==> config.mk <==
export PLATFORM = asap7
export DESIGN_NAME = matmul_job_arbiter_flat
export DESIGN_NICKNAME = d
export VERILOG_FILES = /design/src/rtl/matmul_job_arbiter_if.sv /design/src/rtl/matmul_job_arbiter.sv /design/src/flat_wrapper.sv
export SDC_FILE = /design/constraint.sdc
export NUM_CORES = 1
export LEC_CHECK = 0
export BUFFER_PORTS_ARGS = -buffer_cell BUFx2_ASAP7_75t_R
export CAP_MARGIN = 20
export CELL_PAD_IN_SITES_DETAIL_PLACEMENT = 0
export CELL_PAD_IN_SITES_GLOBAL_PLACEMENT = 1
export CORE_MARGIN = 2
export CORE_UTILIZATION = 33
export CORNER = TC
export DETAILED_ROUTE_END_ITERATION = 10
export PLACE_DENSITY_LB_ADDON = 0.1
export SYNTH_ARGS = -nofsm -noshare
export SYNTH_HDL_FRONTEND = slang
export SYNTH_SLANG_ARGS = --single-unit
==> constraint.sdc <==
# times in ps, capacitances in fF
create_clock -name clk -period 785 [get_ports clk]
set_input_delay 117.75 -clock clk [delete_from_list [all_inputs] [get_ports clk]]
set_output_delay 117.75 -clock clk [all_outputs]
set_load 1 [all_outputs]
==> src/rtl/matmul_job_arbiter_if.sv <==
// -----------------------------------------------------------------------------
// matmul_job_arbiter_if
// Bundles the requester-side and multiplier-side signals of the shared 3x3
// matrix-multiply job arbiter.
//
//   Requester side : req_valid, req_A_flat, req_B_flat   (clients -> arbiter)
//                    req_grant, rsp_valid, rsp_error,
//                    rsp_C_flat, busy                     (arbiter -> clients)
//   Multiplier side: mm_start, mm_A_flat, mm_B_flat       (arbiter -> core)
//                    mm_C_flat, mm_done                   (core -> arbiter)
//
// Modports:
//   slave  - the arbiter's view
//   master - the environment's view (clients plus multiplier core)
// -----------------------------------------------------------------------------
interface matmul_job_arbiter_if #(
    parameter int NUM_REQ = 4,
    parameter int ELEM_W  = 8
);
    localparam int FLAT_W = 9 * ELEM_W;

    logic [NUM_REQ-1:0]        req_valid;
    logic [NUM_REQ*FLAT_W-1:0] req_A_flat;
    logic [NUM_REQ*FLAT_W-1:0] req_B_flat;
    logic [NUM_REQ-1:0]        req_grant;
    logic [NUM_REQ-1:0]        rsp_valid;
    logic                      rsp_error;
    logic [FLAT_W-1:0]         rsp_C_flat;
    logic                      busy;
    logic                      mm_start;
    logic [FLAT_W-1:0]         mm_A_flat;
    logic [FLAT_W-1:0]         mm_B_flat;
    logic [FLAT_W-1:0]         mm_C_flat;
    logic                      mm_done;

    modport slave (
        input  req_valid, req_A_flat, req_B_flat, mm_C_flat, mm_done,
        output req_grant, rsp_valid, rsp_error, rsp_C_flat, busy,
               mm_start, mm_A_flat, mm_B_flat
    );

    modport master (
        output req_valid, req_A_flat, req_B_flat, mm_C_flat, mm_done,
        input  req_grant, rsp_valid, rsp_error, rsp_C_flat, busy,
               mm_start, mm_A_flat, mm_B_flat
    );
endinterface

==> src/rtl/matmul_job_arbiter.sv <==
// -----------------------------------------------------------------------------
// matmul_job_arbiter
// Shares one 3x3 matrix-multiply core between NUM_REQ requesters. Pending jobs
// are arbitrated round-robin; the winner's operands are captured and the core
// is started. The result (or a timeout abort) is returned to the winner with a
// one-cycle response strobe.
//
// Ports:
//   clk    - clock, all logic on the rising edge
//   reset  - asynchronous, active-high reset
//   bus    - matmul_job_arbiter_if.slave (requester and multiplier signals)
//
// Parameters:
//   NUM_REQ - number of requesters (2..8)
//   ELEM_W  - bits per matrix element (flat matrix = 9*ELEM_W bits)
//   TIMEOUT - max cycles spent waiting for done before the job is aborted (>=2)
// -----------------------------------------------------------------------------
module matmul_job_arbiter #(
    parameter int NUM_REQ = 4,
    parameter int ELEM_W  = 8,
    parameter int TIMEOUT = 64
) (
    input  logic                clk,
    input  logic                reset,
    matmul_job_arbiter_if.slave bus
);
    localparam int FLAT_W = 9 * ELEM_W;
    localparam int IDX_W  = (NUM_REQ > 1) ? $clog2(NUM_REQ) : 1;
    localparam int WD_W   = (TIMEOUT > 1) ? $clog2(TIMEOUT) : 1;

    typedef enum logic [1:0] {
        S_IDLE  = 2'd0,
        S_START = 2'd1,
        S_WAIT  = 2'd2,
        S_RESP  = 2'd3
    } state_t;

    state_t              r_state;
    logic [IDX_W-1:0]    r_rr_ptr;
    logic [IDX_W-1:0]    r_winner;
    logic [WD_W-1:0]     r_wd;
    logic                r_done_q;
    logic [NUM_REQ-1:0]  r_grant;
    logic [NUM_REQ-1:0]  r_rsp_valid;
    logic                r_rsp_error;
    logic [FLAT_W-1:0]   r_rsp_c;
    logic                r_busy;
    logic                r_mm_start;
    logic [FLAT_W-1:0]   r_mm_a;
    logic [FLAT_W-1:0]   r_mm_b;

    logic                w_found;
    logic [IDX_W-1:0]    w_winner;
    logic [NUM_REQ-1:0]  w_win_oh;
    logic [NUM_REQ-1:0]  w_cur_oh;
    logic [FLAT_W-1:0]   w_sel_a;
    logic [FLAT_W-1:0]   w_sel_b;
    logic                w_done_rise;

    // Round-robin search: first pending requester at or after r_rr_ptr,
    // wrapping modulo NUM_REQ.
    always_comb begin
        int v_idx;
        v_idx    = 0;
        w_found  = 1'b0;
        w_winner = '0;
        for (int k = 0; k < NUM_REQ; k++) begin
            v_idx = int'(r_rr_ptr) + k;
            if (v_idx >= NUM_REQ) begin
                v_idx = v_idx - NUM_REQ;
            end
            if (!w_found && bus.req_valid[v_idx]) begin
                w_found  = 1'b1;
                w_winner = IDX_W'(v_idx);
            end
        end
    end

    assign w_win_oh    = NUM_REQ'(1) << w_winner;
    assign w_cur_oh    = NUM_REQ'(1) << r_winner;
    assign w_sel_a     = bus.req_A_flat[int'(w_winner)*FLAT_W +: FLAT_W];
    assign w_sel_b     = bus.req_B_flat[int'(w_winner)*FLAT_W +: FLAT_W];
    // Only a rising edge counts, so a done level left high by the previous
    // job is never mistaken for completion of the current one.
    assign w_done_rise = bus.mm_done & ~r_done_q;

    always_ff @(posedge clk or posedge reset) begin
        if (reset) begin
            r_state     <= S_IDLE;
            r_rr_ptr    <= '0;
            r_winner    <= '0;
            r_wd        <= '0;
            r_done_q    <= 1'b0;
            r_grant     <= '0;
            r_rsp_valid <= '0;
            r_rsp_error <= 1'b0;
            r_rsp_c     <= '0;
            r_busy      <= 1'b0;
            r_mm_start  <= 1'b0;
            r_mm_a      <= '0;
            r_mm_b      <= '0;
        end else begin
            r_done_q    <= bus.mm_done;
            r_grant     <= '0;
            r_rsp_valid <= '0;
            r_mm_start  <= 1'b0;

            case (r_state)
                S_IDLE: begin
                    if (w_found) begin
                        r_winner   <= w_winner;
                        r_grant    <= w_win_oh;
                        r_mm_a     <= w_sel_a;
                        r_mm_b     <= w_sel_b;
                        r_mm_start <= 1'b1;
                        r_busy     <= 1'b1;
                        r_state    <= S_START;
                    end
                end

                S_START: begin
                    r_wd    <= '0;
                    r_state <= S_WAIT;
                end

                S_WAIT: begin
                    // Completion takes priority over a simultaneous timeout.
                    if (w_done_rise) begin
                        r_rsp_c     <= bus.mm_C_flat;
                        r_rsp_error <= 1'b0;
                        r_rsp_valid <= w_cur_oh;
                        r_state     <= S_RESP;
                    end else if (r_wd == WD_W'(TIMEOUT - 1)) begin
                        r_rsp_c     <= '0;
                        r_rsp_error <= 1'b1;
                        r_rsp_valid <= w_cur_oh;
                        r_state     <= S_RESP;
                    end else begin
                        r_wd <= r_wd + 1'b1;
                    end
                end

                S_RESP: begin
                    if (r_winner == IDX_W'(NUM_REQ - 1)) begin
                        r_rr_ptr <= '0;
                    end else begin
                        r_rr_ptr <= r_winner + 1'b1;
                    end
                    r_busy  <= 1'b0;
                    r_state <= S_IDLE;
                end

                default: begin
                    r_state <= S_IDLE;
                end
            endcase
        end
    end

    assign bus.req_grant  = r_grant;
    assign bus.rsp_valid  = r_rsp_valid;
    assign bus.rsp_error  = r_rsp_error;
    assign bus.rsp_C_flat = r_rsp_c;
    assign bus.busy       = r_busy;
    assign bus.mm_start   = r_mm_start;
    assign bus.mm_A_flat  = r_mm_a;
    assign bus.mm_B_flat  = r_mm_b;

endmodule
==> src/flat_wrapper.sv <==
// flat-port wrapper written by rule: the top's interface ports become plain ports
module matmul_job_arbiter_flat 
#(
    parameter int NUM_REQ = 4,
    parameter int ELEM_W  = 8,
    parameter int TIMEOUT = 64
)
  (clk, reset, bus_req_valid, bus_req_A_flat, bus_req_B_flat, bus_mm_C_flat, bus_mm_done, bus_req_grant, bus_rsp_valid, bus_rsp_error, bus_rsp_C_flat, bus_busy, bus_mm_start, bus_mm_A_flat, bus_mm_B_flat);
  matmul_job_arbiter_if #(.NUM_REQ(NUM_REQ), .ELEM_W(ELEM_W)) bus_i ();
  input  logic clk;
  input  logic reset;
  input wire logic [$bits(bus_i.req_valid)-1:0] bus_req_valid;
  input wire logic [$bits(bus_i.req_A_flat)-1:0] bus_req_A_flat;
  input wire logic [$bits(bus_i.req_B_flat)-1:0] bus_req_B_flat;
  input wire logic [$bits(bus_i.mm_C_flat)-1:0] bus_mm_C_flat;
  input wire logic [$bits(bus_i.mm_done)-1:0] bus_mm_done;
  output wire logic [$bits(bus_i.req_grant)-1:0] bus_req_grant;
  output wire logic [$bits(bus_i.rsp_valid)-1:0] bus_rsp_valid;
  output wire logic [$bits(bus_i.rsp_error)-1:0] bus_rsp_error;
  output wire logic [$bits(bus_i.rsp_C_flat)-1:0] bus_rsp_C_flat;
  output wire logic [$bits(bus_i.busy)-1:0] bus_busy;
  output wire logic [$bits(bus_i.mm_start)-1:0] bus_mm_start;
  output wire logic [$bits(bus_i.mm_A_flat)-1:0] bus_mm_A_flat;
  output wire logic [$bits(bus_i.mm_B_flat)-1:0] bus_mm_B_flat;
  assign bus_i.req_valid = bus_req_valid;
  assign bus_i.req_A_flat = bus_req_A_flat;
  assign bus_i.req_B_flat = bus_req_B_flat;
  assign bus_i.mm_C_flat = bus_mm_C_flat;
  assign bus_i.mm_done = bus_mm_done;
  assign bus_req_grant = bus_i.req_grant;
  assign bus_rsp_valid = bus_i.rsp_valid;
  assign bus_rsp_error = bus_i.rsp_error;
  assign bus_rsp_C_flat = bus_i.rsp_C_flat;
  assign bus_busy = bus_i.busy;
  assign bus_mm_start = bus_i.mm_start;
  assign bus_mm_A_flat = bus_i.mm_A_flat;
  assign bus_mm_B_flat = bus_i.mm_B_flat;
  matmul_job_arbiter #(.NUM_REQ(NUM_REQ), .ELEM_W(ELEM_W), .TIMEOUT(TIMEOUT)) u_core (.clk(clk), .reset(reset), .bus(bus_i));
endmodule
==> asap7_excerpts/config.mk <==
# From asap7/config.mk (excerpt)
# A value set with ?= is a default, which the design's own settings replace.
export DONT_USE_CELLS          = *x1p*_ASAP7* *xp*_ASAP7*
export DONT_USE_CELLS          += SDF* ICG*
export PLACE_DENSITY ?= 0.60
export MIN_ROUTING_LAYER       ?= M2
export MIN_CLK_ROUTING_LAYER   ?= M4
export MAX_ROUTING_LAYER       ?= M7
==> asap7_excerpts/tech.lef <==
# From asap7/lef/asap7_tech_1x_201209.lef (excerpt)
LAYER M2
  TYPE ROUTING ;
  DIRECTION HORIZONTAL ;
  WIDTH 0.018 ;
  PITCH 0.045 0.036 ;
END M2
LAYER M3
  TYPE ROUTING ;
  DIRECTION VERTICAL ;
  PITCH 0.036 ;
  WIDTH 0.018 ;
END M3
LAYER M4
  TYPE ROUTING ;
  DIRECTION HORIZONTAL ;
  PITCH 0.048 ;
  WIDTH 0.024 ;
END M4
LAYER M5
  TYPE ROUTING ;
  DIRECTION VERTICAL ;
  PITCH 0.048 ;
  WIDTH 0.024 ;
END M5
LAYER M6
  TYPE ROUTING ;
  DIRECTION HORIZONTAL ;
  PITCH 0.064 ;
  WIDTH 0.032 ;
END M6
LAYER M7
  TYPE ROUTING ;
  DIRECTION VERTICAL ;
  PITCH 0.064 ;
  WIDTH 0.032 ;
  TYPE ROUTING ;
  DIRECTION VERTICAL ;
END M7
# From asap7/lef/asap7sc7p5t_28_R_1x_220121a.lef (excerpt)
SITE asap7sc7p5t
  CLASS CORE ;
  SIZE 0.054 BY 0.270 ;
END asap7sc7p5t
==> asap7_excerpts/setRC.tcl <==
# From asap7/setRC.tcl (excerpt)
# Resistance in kohm and capacitance in fF, per um of wire. Final timing uses extracted values instead.
set_layer_rc -layer M2 -resistance 4.62311E-02 -capacitance 1.84542E-01
set_layer_rc -layer M3 -resistance 3.63251E-02 -capacitance 1.53955E-01
set_layer_rc -layer M4 -resistance 2.03083E-02 -capacitance 1.89434E-01
set_layer_rc -layer M5 -resistance 1.93005E-02 -capacitance 1.71593E-01
set_layer_rc -layer M6 -resistance 1.18619E-02 -capacitance 1.76146E-01
set_layer_rc -layer M7 -resistance 1.25311E-02 -capacitance 1.47030E-01
set_wire_rc -signal -resistance 3.23151E-02 -capacitance 1.73323E-01
set_wire_rc -clock -resistance 5.13971E-02 -capacitance 1.44549E-01
==> asap7_excerpts/cells.lib <==
/* An excerpt, not the whole library; the values are those that the flow read. It holds, for a
   selection of cell families, the type with the most total area after synthesis (run 1). Some cells
   of the worst setup path after synthesis (run 1) are included. Delay tables are given for some
   arcs of that path, cut to the rows and columns near its slews and loads. Of an arc's conditions,
   only those that set its delay on the path are kept. The other tables are samples, cut to their
   first index points. Units and nominal conditions, the same in each file, are given once.
   Everything else is left out. */
/* asap7/lib/NLDM/asap7sc7p5t_AO_RVT_TT_nldm_211120.lib.gz */
library (asap7sc7p5t_AO_RVT_TT_nldm_211120) {
  delay_model : table_lookup;
  capacitive_load_unit (1,ff);
  leakage_power_unit : "1pW";
  time_unit : "1ps";
  voltage_unit : "1V";
  nom_temperature : 25;
  nom_voltage : 0.7;
  operating_conditions (PVT_0P7V_25C) {
    process : 1;
    temperature : 25;
    voltage : 0.7;
  }
  cell (AO221x1_ASAP7_75t_R) {
    area : 0.1458;
    leakage_power () {
      value : 116.07;
    }
    pin (Y) {
      direction : output;
      function : "(A1 * A2) + (B1 * B2) + (C)";
      max_capacitance : 46.08;
    }
    pin (A1) {
      direction : input;
      capacitance : 0.47191;
    }
    pin (A2) {
      direction : input;
      capacitance : 0.437606;
    }
    pin (B1) {
      direction : input;
      capacitance : 0.517836;
    }
    pin (B2) {
      direction : input;
      capacitance : 0.484954;
    }
    pin (C) {
      direction : input;
      capacitance : 0.481658;
    }
  }
}
/* asap7/lib/NLDM/asap7sc7p5t_INVBUF_RVT_TT_nldm_220122.lib.gz */
library (asap7sc7p5t_INVBUF_RVT_TT_nldm_211120) {
  lu_table_template (delay_template_7x7_x1) {
    variable_1 : input_net_transition;
    variable_2 : total_output_net_capacitance;
  }
  cell (BUFx2_ASAP7_75t_R) {
    area : 0.0729;
    leakage_power () {
      value : 136.426;
    }
    pin (Y) {
      direction : output;
      function : "A";
      max_capacitance : 92.16;
      timing () {
        related_pin : "A";
        timing_sense : positive_unate;
        timing_type : combinational;
        cell_rise (delay_template_7x7_x1) {
          index_1 ("5, 10, 20");
          index_2 ("2.88, 5.76, 11.52");
          values ( \
            "20.4947, 26.5415, 38.1179", \
            "22.2233, 28.3809, 39.8884", \
            "25.515, 31.5351, 43.0399" \
          );
        }
      }
    }
    pin (A) {
      direction : input;
      capacitance : 0.534279;
    }
  }
  cell (BUFx6f_ASAP7_75t_R) {
    area : 0.1458;
    pin (Y) {
      direction : output;
      function : "A";
      max_capacitance : 184.32;
      timing () {
        related_pin : "A";
        timing_sense : positive_unate;
        timing_type : combinational;
        cell_rise (delay_template_7x7_x1) {
          index_1 ("5, 10");
          index_2 ("5.76, 11.52, 23.04");
          values ( \
            "17.1104, 21.3629, 29.3102", \
            "18.8364, 23.095, 31.0416" \
          );
        }
      }
    }
    pin (A) {
      direction : input;
      capacitance : 1.20287;
    }
  }
  cell (INVx1_ASAP7_75t_R) {
    area : 0.04374;
    leakage_power () {
      value : 51.1588;
    }
    pin (Y) {
      direction : output;
      function : "!A";
      max_capacitance : 46.08;
      timing () {
        related_pin : "A";
        timing_sense : negative_unate;
        timing_type : combinational;
        cell_fall (delay_template_7x7_x1) {
          index_1 ("10, 20");
          index_2 ("0.72, 1.44, 2.88");
          values ( \
            "7.71302, 10.1596, 14.8368", \
            "10.1061, 13.3743, 18.4017" \
          );
        }
      }
    }
    pin (A) {
      direction : input;
      capacitance : 0.619928;
    }
  }
}
/* asap7/lib/NLDM/asap7sc7p5t_OA_RVT_TT_nldm_211120.lib.gz */
library (asap7sc7p5t_OA_RVT_TT_nldm_211120) {
  lu_table_template (delay_template_7x7_x1) {
    variable_1 : input_net_transition;
    variable_2 : total_output_net_capacitance;
  }
  cell (OA211x2_ASAP7_75t_R) {
    area : 0.11664;
    leakage_power () {
      value : 158.446;
    }
    pin (Y) {
      direction : output;
      function : "(A1 * B * C) + (A2 * B * C)";
      max_capacitance : 92.16;
    }
    pin (A1) {
      direction : input;
      capacitance : 0.488092;
    }
    pin (A2) {
      direction : input;
      capacitance : 0.516908;
    }
    pin (B) {
      direction : input;
      capacitance : 0.393812;
    }
    pin (C) {
      direction : input;
      capacitance : 0.404454;
    }
  }
  cell (OA21x2_ASAP7_75t_R) {
    area : 0.10206;
    pin (Y) {
      direction : output;
      function : "(A1 * B) + (A2 * B)";
      max_capacitance : 92.16;
      timing () {
        related_pin : "B";
        timing_sense : positive_unate;
        timing_type : combinational;
        when : "(A1 * !A2)";
        cell_rise (delay_template_7x7_x1) {
          index_1 ("10, 20, 40, 80");
          index_2 ("1.44, 2.88");
          values ( \
            "22.9436, 26.6196", \
            "25.2324, 28.9025", \
            "29.2952, 33.0099", \
            "35.3927, 39.2085" \
          );
        }
      }
    }
    pin (A1) {
      direction : input;
      capacitance : 0.554684;
    }
    pin (A2) {
      direction : input;
      capacitance : 0.584891;
    }
    pin (B) {
      direction : input;
      capacitance : 0.572654;
    }
  }
}
/* asap7/lib/NLDM/asap7sc7p5t_SEQ_RVT_TT_nldm_220123.lib */
library (asap7sc7p5t_SEQ_RVT_TT_nldm_220123) {
  power_lut_template (passive_power_template_7x1) {
    variable_1 : input_transition_time;
  }
  cell (DFFASRHQNx1_ASAP7_75t_R) {
    area : 0.37908;
    leakage_power () {
      value : 288.555;
    }
    pin (QN) {
      direction : output;
      function : "IQN";
      max_capacitance : 46.08;
    }
    pin (CLK) {
      direction : input;
      capacitance : 0.462899;
      internal_power () {
        when : "(!D * !RESETN * !SETN * !QN)";
        rise_power (passive_power_template_7x1) {
          index_1 ("5, 10");
          values ( \
            "0.267014, 0.264108" \
          );
        }
      }
    }
    pin (D) {
      direction : input;
      capacitance : 0.561679;
    }
    pin (RESETN) {
      direction : input;
      capacitance : 0.73979;
    }
    pin (SETN) {
      direction : input;
      capacitance : 1.07945;
    }
    ff (IQN,IQNN) {
      clear : "!SETN";
      clocked_on : "CLK";
      next_state : "!D";
      preset : "!RESETN";
    }
  }
}
* The excerpt's cells in the synthesized netlist (run 1) *
cells by type
  cell                           number  area of all instances (sq um)
  DFFASRHQNx1                    240     90.979
  OA211x2                        294     34.292
  OA21x2                         153     15.615
  AO221x1                        97      14.143
  BUFx2                          152     11.081
  INVx1                          241     10.541
  BUFx6f                         8       1.166
  types not in the excerpt (28)  412     54.296
  total                          1597    232.114

* Cell delays on the worst setup path before layout (run 1) *
No wires, ideal clock.

start of the path
  kind = input to register
  arrival at the input port = 117.8 ps

arcs
  cell     timing arc  transitions   input transition (ps)  load capacitance (fF)  arc delay (ps)  arrival at the output (ps)
  BUFx6f   A -> Y      rise -> rise  0.0                    5.98                   15.5            133.3
  INVx1    A -> Y      rise -> fall  13.1                   1.10                   9.9             143.2
  OA211x2  A2 -> Y     fall -> fall  10.9                   1.65                   33.7            176.9
  OAI21x1  A1 -> Y     fall -> rise  16.3                   5.44                   32.4            209.3
  BUFx3    A -> Y      rise -> rise  54.0                   4.76                   33.4            242.7
  BUFx2    A -> Y      rise -> rise  19.3                   5.73                   31.3            273.9
  OA21x2   B -> Y      rise -> rise  28.8                   0.50                   24.6            298.5
  OA22x2   B1 -> Y     rise -> rise  8.6                    0.56                   21.0            319.6

end of the path
  data arrival time = 319.6 ps
  data required time = 766.2 ps
  setup slack = 446.6 ps

==> load_flow_metrics.sql, run 1 <==
INSERT INTO impl_metrics (metric_group, metric, value, unit) VALUES
('hold_path', 'min_to', 'u_core.r_done_q', ''),
('critical_path', 'rr_endpoint', 'u_core.r_winner[1]', ''),
('synth', 'synth_top_cells_by_area', 'DFFASRHQNx1_ASAP7_75t_R, OA211x2_ASAP7_75t_R, OA21x2_ASAP7_75t_R', ''),
('status', 'outcome', 'complete, no violations', ''),
('sta', 'timing_worst_slew_pin_value', '317', 'ps'),
('sta', 'final-hold-violation-count', '0', ''),
('critical_path', 'worst_case_register_to_register_setup_slack', '313', 'ps'),
('critical_path', 'critPathSlowestCell', 'DFFASRHQNx1_ASAP7_75t_R', ''),
('power_and_ir_drop', 'switching_share', '38.4', '%'),
('power_and_ir_drop', 'p_int', '1.54', 'mW'),
('critical_path', 'worst-setup-path-type', 'reg2reg', ''),
('route', 'drt-pass1-iter-count', '5', ''),
('synth', 'synth-warning-count', '1', ''),
('route', 'drc', '0', ''),
('synth', 'ys_top_cells_by_count', 'OA211x2_ASAP7_75t_R, INVx1_ASAP7_75t_R, DFFASRHQNx1_ASAP7_75t_R', ''),
('global_routing', 'grtUsageTotal', '12.9', '%'),
('synth', 'post_synth.cell_area_avg', '0.145', 'um2'),
('layout', 'net_total_in_the_final_layout', '3219', ''),
('critical_path', 'ff_to_ff_start', 'u_core.r_state[0]', ''),
('synth', 'post_synth_num_cell_types', '35', ''),
('critical_path', 'worst_ep_arrival_time', '557', 'ps'),
('place', 'placement.io_buffers', '881', ''),
('sta', 'grt_setup_unrepaired', 'no', ''),
('clock_tree', 'number_of_buffers_inserted_by_hold_repair_at_cts', '0', ''),
('die', 'fp.coreArea', '693', 'um2'),
('clock_tree', 'clkSlewWorstSetupHoldPaths', '16', 'ps'),
('clock_tree', 'cts.htree.levels', '1', ''),
('global_routing', 'grt_pass1_wl', '14.5', 'mm'),
('sta', 'fmax', '2120', 'MHz'),
('clock_tree', 'cts-resized-gates', '0', ''),
('critical_path', 'ff2ff_path_depth', '5', ''),
('die', 'height_of_the_die', '30.5', 'um'),
('global_routing', 'use_m3', '21.5', '%'),
('sta', 'timing.setup.tns', '0', 'ps'),
('synth', 'number_of_instances_in_the_synthesized_netlist', '1597', ''),
('layout', 'final_core_utilization', '44.6', '%'),
('power_and_ir_drop', 'powerDensity', '8100', 'nW/um2'),
('critical_path', 'crit_required', '870', 'ps'),
('place', 'place_hpwl', '7.90', 'mm'),
('global_routing', 'grt_util_m4', '8.73', '%'),
('layout', 'antenna_cells_inserted', '0', ''),
('global_routing', 'grt_max_degree', '146', ''),
('critical_path', 'start_kind', 'flip-flop', ''),
('synth', 'yosysMostFrequentCell', 'OA211x2_ASAP7_75t_R', ''),
('route', 'm4WireLength', '1.73', 'mm'),
('synth', 'syn_area', '232', 'um2'),
('global_routing', 'top_usage_layer', 'M2', ''),
('global_routing', 'grt_pass1_vias', '20000', ''),
('clock_tree', 'max-clock-path-buffers', '3', ''),
('power_and_ir_drop', 'power.share.sequential', '28.2', '%'),
('clock_tree', 'clockRootBuffer', 'BUFx8_ASAP7_75t_R', ''),
('global_routing', 'remaining_global_route_overflow', '0', ''),
('synth', 'synthDominantCellAreaShare', '39.2', '%'),
('synth', 'synth.largest_area_cell', 'DFFASRHQNx1_ASAP7_75t_R', ''),
('synth', 'async_flop_share', '100', '%'),
('die', 'placement_rows', '97', ''),
('global_routing', 'global_route_track_usage_on_m2', '25.9', '%'),
('clock_tree', 'post_cts.repair.setup_buffers', '0', ''),
('sta', 'timing.final.crit_period', '472', 'ps'),
('clock_tree', 'cts.sinks', '240', ''),
('power_and_ir_drop', 'power.net_switching', '0.962', 'mW'),
('sta', 'final_max_slew_viol_count', '0', ''),
('job', 'max_cap_violations', '0', ''),
('power_and_ir_drop', 'clkPwrFrac', '12.5', '%'),
('critical_path', 'crit_path_cell_trace', 'NAND3x2, INVx3, BUFx6f, AND2x2, AO21x1', ''),
('power_and_ir_drop', 'combinationalPowerShare', '59.3', '%'),
('die', 'starting_density_of_the_core', '33.5', '%'),
('clock_tree', 'clk_latency', '92', 'ps'),
('sta', 'finalCritPeriodShare', '60.2', '%'),
('route', 'drt_iter0_drc', '753', ''),
('sta', 'finClkSkew', '12.0', 'ps');
## final cells by class
class | count | area [um2]
clock buffers | 25 | 6.07
clock inverters | 5 | 0.787
fillers | 3792 | 384
inverters | 243 | 10.7
multi-input cells | 917 | 115
flip-flops and latches | 240 | 91.0
well taps | 243 | 7.09
tie cells | 240 | 10.5
repair buffers | 905 | 67.8
## sequential cells by signal (all words and copies together), names as in the netlist
name / count
u_core.bus.mm_A_flat: 72
u_core.r_done_q: 1
u_core.bus.busy: 1
u_core.bus.mm_B_flat: 72
u_core.r_wd: 6
u_core.bus.rsp_valid: 4
u_core.bus.rsp_error: 1
u_core.r_winner: 2
u_core.r_rr_ptr: 2
u_core.bus.rsp_C_flat: 72
u_core.r_state: 2
u_core.bus.req_grant: 4
u_core.bus.mm_start: 1
## power groups by stage
stage | sequential (mW) | combinational (mW) | clock [mW]
final | 0.706 | 1.48 | 0.313
after global routing | 0.714 | 1.55 | 0.328
after CTS | 0.707 | 1.48 | 0.317
after detailed placement | 0.714 | 1.47 | 0
after global placement | 0.713 | 1.47 | 0
after floorplan | 0.701 | 1.11 | 0
## stage by stage
| step | setup slack [ps] | power, mW | std cells | instance area, um2 |
|---|---|---|---|---|
| floorplan | 6.06 | 1.81 | 1836 | 243 |
| global placement | 276 | 2.18 | 2785 | 301 |
| detailed placement | 271 | 2.19 | 2785 | 301 |
| CTS | 335 | 2.50 | 2815 | 308 |
| global route | 302 | 2.59 | 2818 | 309 |
| finish | 313 | 2.50 | 2818 | 309 |
## layout by cell type, fill, tap and decap left out, types with 5 or more instances in the layout
cell and count:
BUFx2_ASAP7_75t_R 885, OA211x2_ASAP7_75t_R 294, INVx1_ASAP7_75t_R 240, DFFASRHQNx1_ASAP7_75t_R 240, TIEHIx1_ASAP7_75t_R 240, OA21x2_ASAP7_75t_R 153
AO221x1_ASAP7_75t_R 96, OA22x2_ASAP7_75t_R 96, NAND2x1_ASAP7_75t_R 57, AO32x1_ASAP7_75t_R 50, OA31x2_ASAP7_75t_R 48, AO22x2_ASAP7_75t_R 41
AO22x1_ASAP7_75t_R 32, BUFx16f_ASAP7_75t_R 15, BUFx3_ASAP7_75t_R 11, BUFx6f_ASAP7_75t_R 10, AO21x1_ASAP7_75t_R 9, AND3x1_ASAP7_75t_R 8
OR2x2_ASAP7_75t_R 5, BUFx8_ASAP7_75t_R 5
## how the worst max path moves through the flow
stage	slack (ps)	startpoint	endpoint	depth (start not counted)
floorplan	6	reset	u_core.bus.busy	1
CTS	335	u_core.r_rr_ptr[0]	u_core.bus.mm_B_flat[39]	6
finish	313	u_core.r_state[0]	u_core.r_winner[1]	5
detailed placement	271	bus_req_valid[3]	u_core.bus.mm_A_flat[22]	7
global placement	276	bus_req_valid[3]	u_core.bus.mm_A_flat[22]	7
global route	302	u_core.r_state[0]	u_core.r_winner[1]	5
## routing by layer
layer | share of wire [%] | vias to the layer above
M5 | 12 | 16
M2 | 33 | 12300
M3 | 39 | 2130
M4 | 16 | 600
M1 | - | 7715
M6 | 0.084 | 4
M7 | 0.037 | -
## cell families after synthesis
| logic type | after synthesis | share of synthesized area, % |
|---|---|---|
| buffers and inverters | 439 | 11.3 |
| other | 1 | 0.0188 |
| AND/OR/NAND/NOR | 86 | 3.44 |
| flip-flops | 240 | 39.2 |
| AO/OA/AOI/OAI | 829 | 45.9 |
| XOR/XNOR | 2 | 0.138 |
Note: power is estimated with default switching activity, not from simulation.
==> run 2, diff against run 1 <==
clock period = 380 ps   (was 785 ps; I/O delays follow)
==> run 2 against run 1 <==
  * The flow now finishes with violations (negative setup slack)
  * Flip-flop and latch count did not move
  * Critical path depth rose by 2
  * Fmax rose by 18%
  * Cell count rose by 3.7%
  * Routed wire length rose by 1.9%
  * Final area rose by 3.3%
  * Sequential power rose by 100%
  * Worst hold slack got worse by 28 ps
  * Via count rose by 2.0%
  * Total power rose by 110%
==> load_flow_metrics.sql, run 2 (synthesis results as in run 1) <==
INSERT INTO impl_metrics (metric_group, metric, value, unit) VALUES
('status', 'outcome', 'complete, but fails checks', ''),
('status', 'failed_checks', 'negative setup slack', ''),
('critical_path', 'path_buf_inv', '3', ''),
('critical_path', 'critical-path-top-delay-family', 'compound AO/OA/AOI/OAI gates', ''),
('layout', 'area_growth_from_synthesis_to_layout', '37.5', '%'),
('sta', 'timing_worst_slew_pin_value', '250', 'ps'),
('layout', 'final_common_cell', 'BUFx2_ASAP7_75t_R', ''),
('global_routing', 'grt_pass1_vias', '20600', ''),
('sta', 'final-hold-violation-count', '0', ''),
('clock_tree', 'clockRootBuffer', 'BUFx8_ASAP7_75t_R', ''),
('route', 'drc', '0', ''),
('die', 'fp.coreArea', '693', 'um2'),
('die', 'floorplan.die.width', '30.5', 'um'),
('layout', 'most-common-layout-cells', 'BUFx2_ASAP7_75t_R, OA211x2_ASAP7_75t_R, INVx1_ASAP7_75t_R, DFFASRHQNx1_ASAP7_75t_R, TIEHIx1_ASAP7_75t_R', ''),
('place', 'placed_cells_incl_taps', '2810', ''),
('route', 'drt_iter0_drc', '857', ''),
('critical_path', 'crit_path_cell_trace', 'BUFx3, INVx4, NAND2x2, BUFx10, OA211x2, OA21x2, OA22x2', ''),
('critical_path', 'critPathSlowestCell', 'DFFASRHQNx1_ASAP7_75t_R', ''),
('clock_tree', 'cts_inserted_buffers', '16', ''),
('clock_tree', 'clk_latency', '88', 'ps'),
('sta', 'slew-limit-headroom', '22.0', '%'),
('layout', 'cell_area_after_layout', '319', 'um2'),
('global_routing', 'grtUsageTotal', '13.2', '%'),
('critical_path', 'critPathMaxFanout', '89', ''),
('route', 'wl', '10.9', 'mm'),
('sta', 'fmax', '2510', 'MHz'),
('global_routing', 'grt_pass1_wl', '14.8', 'mm'),
('layout', 'post_layout_nonfiller_instances', '2921', ''),
('critical_path', 'worst_case_register_to_register_setup_slack', '-19', 'ps'),
('clock_tree', 'cts.sinks', '240', ''),
('place', 'place_worst_setup_slack', '37.5', 'ps'),
('power_and_ir_drop', 'power.leakage', '227', 'nW'),
('global_routing', 'remaining_global_route_overflow', '0', ''),
('clock_tree', 'clock_tree_from_tritoncts', 'done', ''),
('place', 'gp_congestion', '0.605', ''),
('power_and_ir_drop', 'vdd_ir_drop_max', '0.00706', 'V'),
('critical_path', 'worst-setup-path-type', 'reg2reg', ''),
('place', 'dpl_cell_area', '306', 'um2'),
('critical_path', 'critical_path.endpoint_type', 'flip-flop', ''),
('die', 'placement_rows', '97', ''),
('power_and_ir_drop', 'powerDensity', '16500', 'nW/um2'),
('route', 'ant_nets', '0', ''),
('sta', 'worst_case_setup_margin_in_the_final_layout', '-19.1', 'ps'),
('route', 'via_per_inst', '7.95', ''),
('hold_path', 'min_to', 'u_core.bus.rsp_C_flat[42]', ''),
('route', 'drt-pass1-iter-count', '5', ''),
('layout', 'layout-drive-gt1-share', '63.0', '%'),
('layout', 'antenna_cells_inserted', '0', ''),
('hold_path', 'hold_path_class', 'in2reg', ''),
('die', 'starting_density_of_the_core', '33.5', '%'),
('sta', 'timing.final.setup_violations', '31', ''),
('clock_tree', 'max-clock-path-buffers', '3', ''),
('critical_path', 'crit_required', '457', 'ps'),
('hold_path', 'hold-path-cell-count', '3', ''),
('place', 'place_hpwl', '8.14', 'mm'),
('critical_path', 'crit_path_max_incr_delay', '86', 'ps'),
('clock_tree', 'clkSlewWorstSetupHoldPaths', '16', 'ps'),
('critical_path', 'rr_endpoint', 'u_core.bus.mm_B_flat[59]', ''),
('critical_path', 'worst_ep_arrival_time', '476', 'ps'),
('die', 'floorplan.io_pins', '882', ''),
('die', 'height_of_the_die', '30.5', 'um'),
('critical_path', 'ff2ff_path_depth', '7', ''),
('clock_tree', 'cts.htree.levels', '1', ''),
('global_routing', 'grt_max_degree', '145', ''),
('route', 'detailroute.via_count', '23200', ''),
('layout', 'filler_cell_count', '3785', ''),
('critical_path', 'ff_to_ff_start', 'u_core.r_rr_ptr[1]', ''),
('layout', 'net_total_in_the_final_layout', '3323', ''),
('sta', 'finalCritPeriodShare', '105', '%'),
('die', 'fp.dieArea', '932', 'um2'),
('place', 'placement.io_buffers', '881', ''),
('sta', 'finClkSkew', '8.28', 'ps'),
('sta', 'final_max_slew_viol_count', '0', ''),
('hold_path', 'min-delay-start', 'bus_mm_C_flat[42]', ''),
('sta', 'timing.final.crit_period', '399', 'ps'),
('job', 'max_cap_violations', '0', ''),
('critical_path', 'start_kind', 'flip-flop', ''),
('route', 'wl_per_cell', '3.74', 'um');
==> run 2: cell count changes in the layout (fill, tap and decap cells not counted), moves of 2 or more <==
cell,before,now
BUFx10_ASAP7_75t_R,2,4
BUFx24_ASAP7_75t_R,2,6
BUFx2_ASAP7_75t_R,885,959
BUFx3_ASAP7_75t_R,11,25
BUFx6f_ASAP7_75t_R,10,18
==> run 2: routing by layer <==
| metal | global-route usage (%) | vias to the layer above | wire [um] |
|---|---|---|---|
| M1 | - | 7922 | - |
| M2 | 26.0 | 12600 | 3520 |
| M3 | 22.5 | 2105 | 4390 |
| M4 | 8.82 | 622 | 1750 |
| M5 | 8.63 | 6 | 1270 |
| M6 | 0 | 0 | 0 |
| M7 | 0 | - | 0 |
==> run 2: worst max-delay path by stage <==
stage | from | to | slack [ps] | cells after the start
6_report | u_core.r_rr_ptr[1] | u_core.bus.mm_B_flat[59] | -19 | 7
3_3_place_gp | bus_req_valid[0] | u_core.bus.mm_B_flat[2] | 38 | 7
4_1_cts | u_core.r_rr_ptr[0] | u_core.bus.mm_B_flat[2] | 34 | 7
5_1_grt | u_core.r_rr_ptr[1] | u_core.bus.mm_B_flat[59] | -2 | 7
3_5_place_dp | bus_req_valid[0] | u_core.bus.mm_B_flat[2] | 37 | 7
2_1_floorplan | reset | u_core.bus.busy | 0.7 | 1
==> run 2: final cells by class <==
type	count	area, um2	share of cell area [%]
Clock buffer	24	5.96	1.87
Clock inverter	4	0.583	0.183
Inverter	243	10.8	3.38
Multi-Input combinational cell	917	115	36.0
Sequential cell	240	91.0	28.5
Tap cell	243	7.09	2.22
Tie cell	240	10.5	3.29
Timing Repair Buffer	1010	78.4	24.6
==> run 2: report_power, final <==
part / switching (mW) / total, mW / internal [mW]
clock network: 0.290 / 0.620 / 0.330
logic: 1.57 / 3.21 / 1.64
registers: 0.155 / 1.44 / 1.29
total: 2.01 / 5.28 / 3.26
==> run 2: worst reg2reg max path, stage delays in order (launching register included) <==
cell	delay, ps
DFFASRHQNx1_ASAP7_75t_R	86
BUFx3_ASAP7_75t_R	35
INVx4_ASAP7_75t_R	13
NAND2x2_ASAP7_75t_R	16
BUFx10_ASAP7_75t_R	32
OA211x2_ASAP7_75t_R	154
OA21x2_ASAP7_75t_R	26
OA22x2_ASAP7_75t_R	26
==> run 2: metrics by stage <==
stage               setup TNS, ps  power, mW  hold WS, ps  utilization, %
floorplan                       0       3.73         46.6               -
global placement                0       4.59         56.6            44.1
CTS                             0       5.25        0.432            45.8
finish                       -399       5.28         6.19            46.1
detailed placement              0       4.61         56.4            44.1
global route                -9.74       5.46        0.452            46.1
==> run 2: repair_timing <==
action                     in CTS  in global routing
gates resized for setup         0                  0
setup endpoints to repair       0                 92
hold endpoints to repair      120                  0
hold buffers                   75                  0
setup buffers                   0                  5
==> run 3, diff against run 2 <==
BUFFER_PORTS_ARGS = -buffer_cell BUFx4_ASAP7_75t_R   (was -buffer_cell BUFx2_ASAP7_75t_R)
PLACE_DENSITY_LB_ADDON = 0.3   (was 0.1)
==> run 3 against run 2 <==
  * Global-route usage hardly changed
  * Cell count increased by 0.31%
  * Core utilization rose by 3.5 points
  * The flow now finishes without violations
==> load_flow_metrics.sql, run 3 (synthesis results as in run 1) <==
INSERT INTO impl_metrics (metric_group, metric, value, unit) VALUES
('status', 'outcome', 'complete, no violations', ''),
('power_and_ir_drop', 'power.leakage', '271', 'nW'),
('place', 'place_hpwl', '8.50', 'mm'),
('sta', 'finClkSkew', '7.41', 'ps'),
('die', 'placement_rows', '97', ''),
('die', 'floorplan.io_pins', '882', ''),
('route', 'via_per_inst', '7.95', ''),
('global_routing', 'grt_pass1_vias', '21200', ''),
('power_and_ir_drop', 'vdd_ir_drop_max', '0.00617', 'V'),
('global_routing', 'grtUsageTotal', '13.1', '%'),
('clock_tree', 'max-clock-path-buffers', '3', ''),
('layout', 'most-common-layout-cells', 'BUFx4_ASAP7_75t_R, OA211x2_ASAP7_75t_R, INVx1_ASAP7_75t_R, DFFASRHQNx1_ASAP7_75t_R, TIEHIx1_ASAP7_75t_R', ''),
('layout', 'layout-drive-gt1-share', '63.1', '%'),
('sta', 'timing.final.setup_violations', '0', ''),
('route', 'ant_nets', '0', ''),
('critical_path', 'critPathMaxFanout', '38', ''),
('job', 'max_cap_violations', '0', ''),
('die', 'fp.coreArea', '693', 'um2'),
('clock_tree', 'post_cts.repair.setup_buffers', '0', ''),
('sta', 'timing_worst_slew_pin_value', '200', 'ps'),
('sta', 'final-hold-violation-count', '0', ''),
('clock_tree', 'clockRootBuffer', 'BUFx8_ASAP7_75t_R', ''),
('die', 'height_of_the_die', '30.5', 'um'),
('clock_tree', 'clkSlewWorstSetupHoldPaths', '16', 'ps'),
('clock_tree', 'cts-resized-gates', '0', ''),
('layout', 'area_growth_from_synthesis_to_layout', '48.1', '%'),
('sta', 'timing.final.crit_period', '355', 'ps'),
('clock_tree', 'clock_tree_from_tritoncts', 'done', ''),
('layout', 'antenna_cells_inserted', '0', ''),
('global_routing', 'grt_max_degree', '104', ''),
('place', 'gp_congestion', '0.615', ''),
('power_and_ir_drop', 'total_power', '5.50', 'mW'),
('critical_path', 'start_kind', 'flip-flop', ''),
('route', 'wl_per_cell', '3.70', 'um'),
('die', 'floorplan.die.width', '30.5', 'um'),
('hold_path', 'hold_path_class', 'in2reg', ''),
('critical_path', 'crit_required', '446', 'ps'),
('power_and_ir_drop', 'powerDensity', '16000', 'nW/um2'),
('route', 'drt_iter0_drc', '770', ''),
('layout', 'final_common_cell', 'BUFx4_ASAP7_75t_R', ''),
('route', 'drc', '0', ''),
('route', 'detailroute.via_count', '23300', ''),
('layout', 'filler_cell_count', '3590', ''),
('place', 'placement.io_buffers', '881', ''),
('critical_path', 'worst_ep_arrival_time', '422', 'ps'),
('layout', 'ff_latch_area', '91.0', 'um2'),
('global_routing', 'remaining_global_route_overflow', '0', ''),
('critical_path', 'critical_path.endpoint_type', 'flip-flop', ''),
('clock_tree', 'cts.sinks', '240', ''),
('clock_tree', 'clk_latency', '86', 'ps'),
('sta', 'slew-limit-headroom', '37.5', '%'),
('sta', 'final_max_slew_viol_count', '0', ''),
('critical_path', 'worst-setup-path-type', 'reg2reg', ''),
('clock_tree', 'cts.htree.levels', '1', ''),
('route', 'wl', '10.8', 'mm'),
('sta', 'grt_setup_unrepaired', 'no', ''),
('layout', 'net_total_in_the_final_layout', '3332', ''),
('die', 'starting_density_of_the_core', '33.5', '%'),
('route', 'drt-pass1-iter-count', '5', ''),
('layout', 'multi_input_area', '115', 'um2'),
('sta', 'fmax', '2810', 'MHz'),
('die', 'fp.dieArea', '932', 'um2'),
('clock_tree', 'cts_inserted_buffers', '16', ''),
('global_routing', 'grt_pass1_wl', '14.8', 'mm'),
('sta', 'finalCritPeriodShare', '93.5', '%'),
('sta', 'timing.setup.tns', '0', 'ps');
-- run 3: layout make-up --
cell class / instances / share of cell area (%)
Timing Repair Buffer: 1019 / 30.0
Tie cell: 240 / 3.05
Multi-Input combinational cell: 917 / 33.4
Sequential cell: 240 / 26.5
Tap cell: 243 / 2.06
Clock inverter: 4 / 0.102
Clock buffer: 24 / 1.75
Inverter: 243 / 3.13
-- run 3: through the flow --
step,utilization (%),worst slack [ps],hold WS [ps],area [um2],instances
6_report,49.6,24.6,15.3,344,2930
5_1_grt,49.6,16.4,8.20,344,2930
4_1_cts,49.6,32.7,1.55,344,2929
3_5_place_dp,47.9,39.4,57.5,332,2826
3_3_place_gp,47.9,43.5,56.6,332,2826
2_1_floorplan,-,0.665,46.6,243,1836
-- run 3: report_power, final --
| group | switching, mW | internal, mW |
|---|---|---|
| clock | 0.288 | 0.334 |
| combinational | 1.55 | 1.88 |
| sequential | 0.157 | 1.29 |
-- run 3: critical path: stages (launching register included) --
cell and delay, ps:
DFFASRHQNx1_ASAP7_75t_R 92, INVx1_ASAP7_75t_R 29, OA21x2_ASAP7_75t_R 31, AOI211x1_ASAP7_75t_R 25, BUFx3_ASAP7_75t_R 47, AO221x1_ASAP7_75t_R 53, OA22x2_ASAP7_75t_R 24
-- run 3: what timing repair did --
action                                 CTS  global route
endpoints found under the hold margin  105             1
hold buffers                            75             1
setup endpoints to repair                0             0
-- run 3: layer usage --
metal / vias to the layer above / global-route usage (%) / routed length (um)
M1: 7940 / - / -
M2: 12300 / 25.3 / 3240
M3: 2341 / 21.0 / 4090
M4: 691 / 8.77 / 1840
M5: 32 / 10.4 / 1530
M6: 18 / 0.702 / 67
M7: - / 0.711 / 66
-- run 3: path summary, 6_finish.rpt --
check | start | to | slack, ps | depth (start not counted)
max | u_core.r_rr_ptr[0] | u_core.bus.mm_A_flat[55] | 25 | 6
min | bus_mm_C_flat[54] | u_core.bus.rsp_C_flat[54] | 15 | 3
max reg2reg | u_core.r_rr_ptr[0] | u_core.bus.mm_A_flat[55] | 25 | 6
min reg2reg | u_core.r_wd[5] | u_core.r_wd[5] | 56 | 1
max in group asynchronous | reset | u_core.bus.mm_B_flat[71] | 226 | 5
min in group asynchronous | reset | u_core.bus.mm_B_flat[27] | 18 | 4
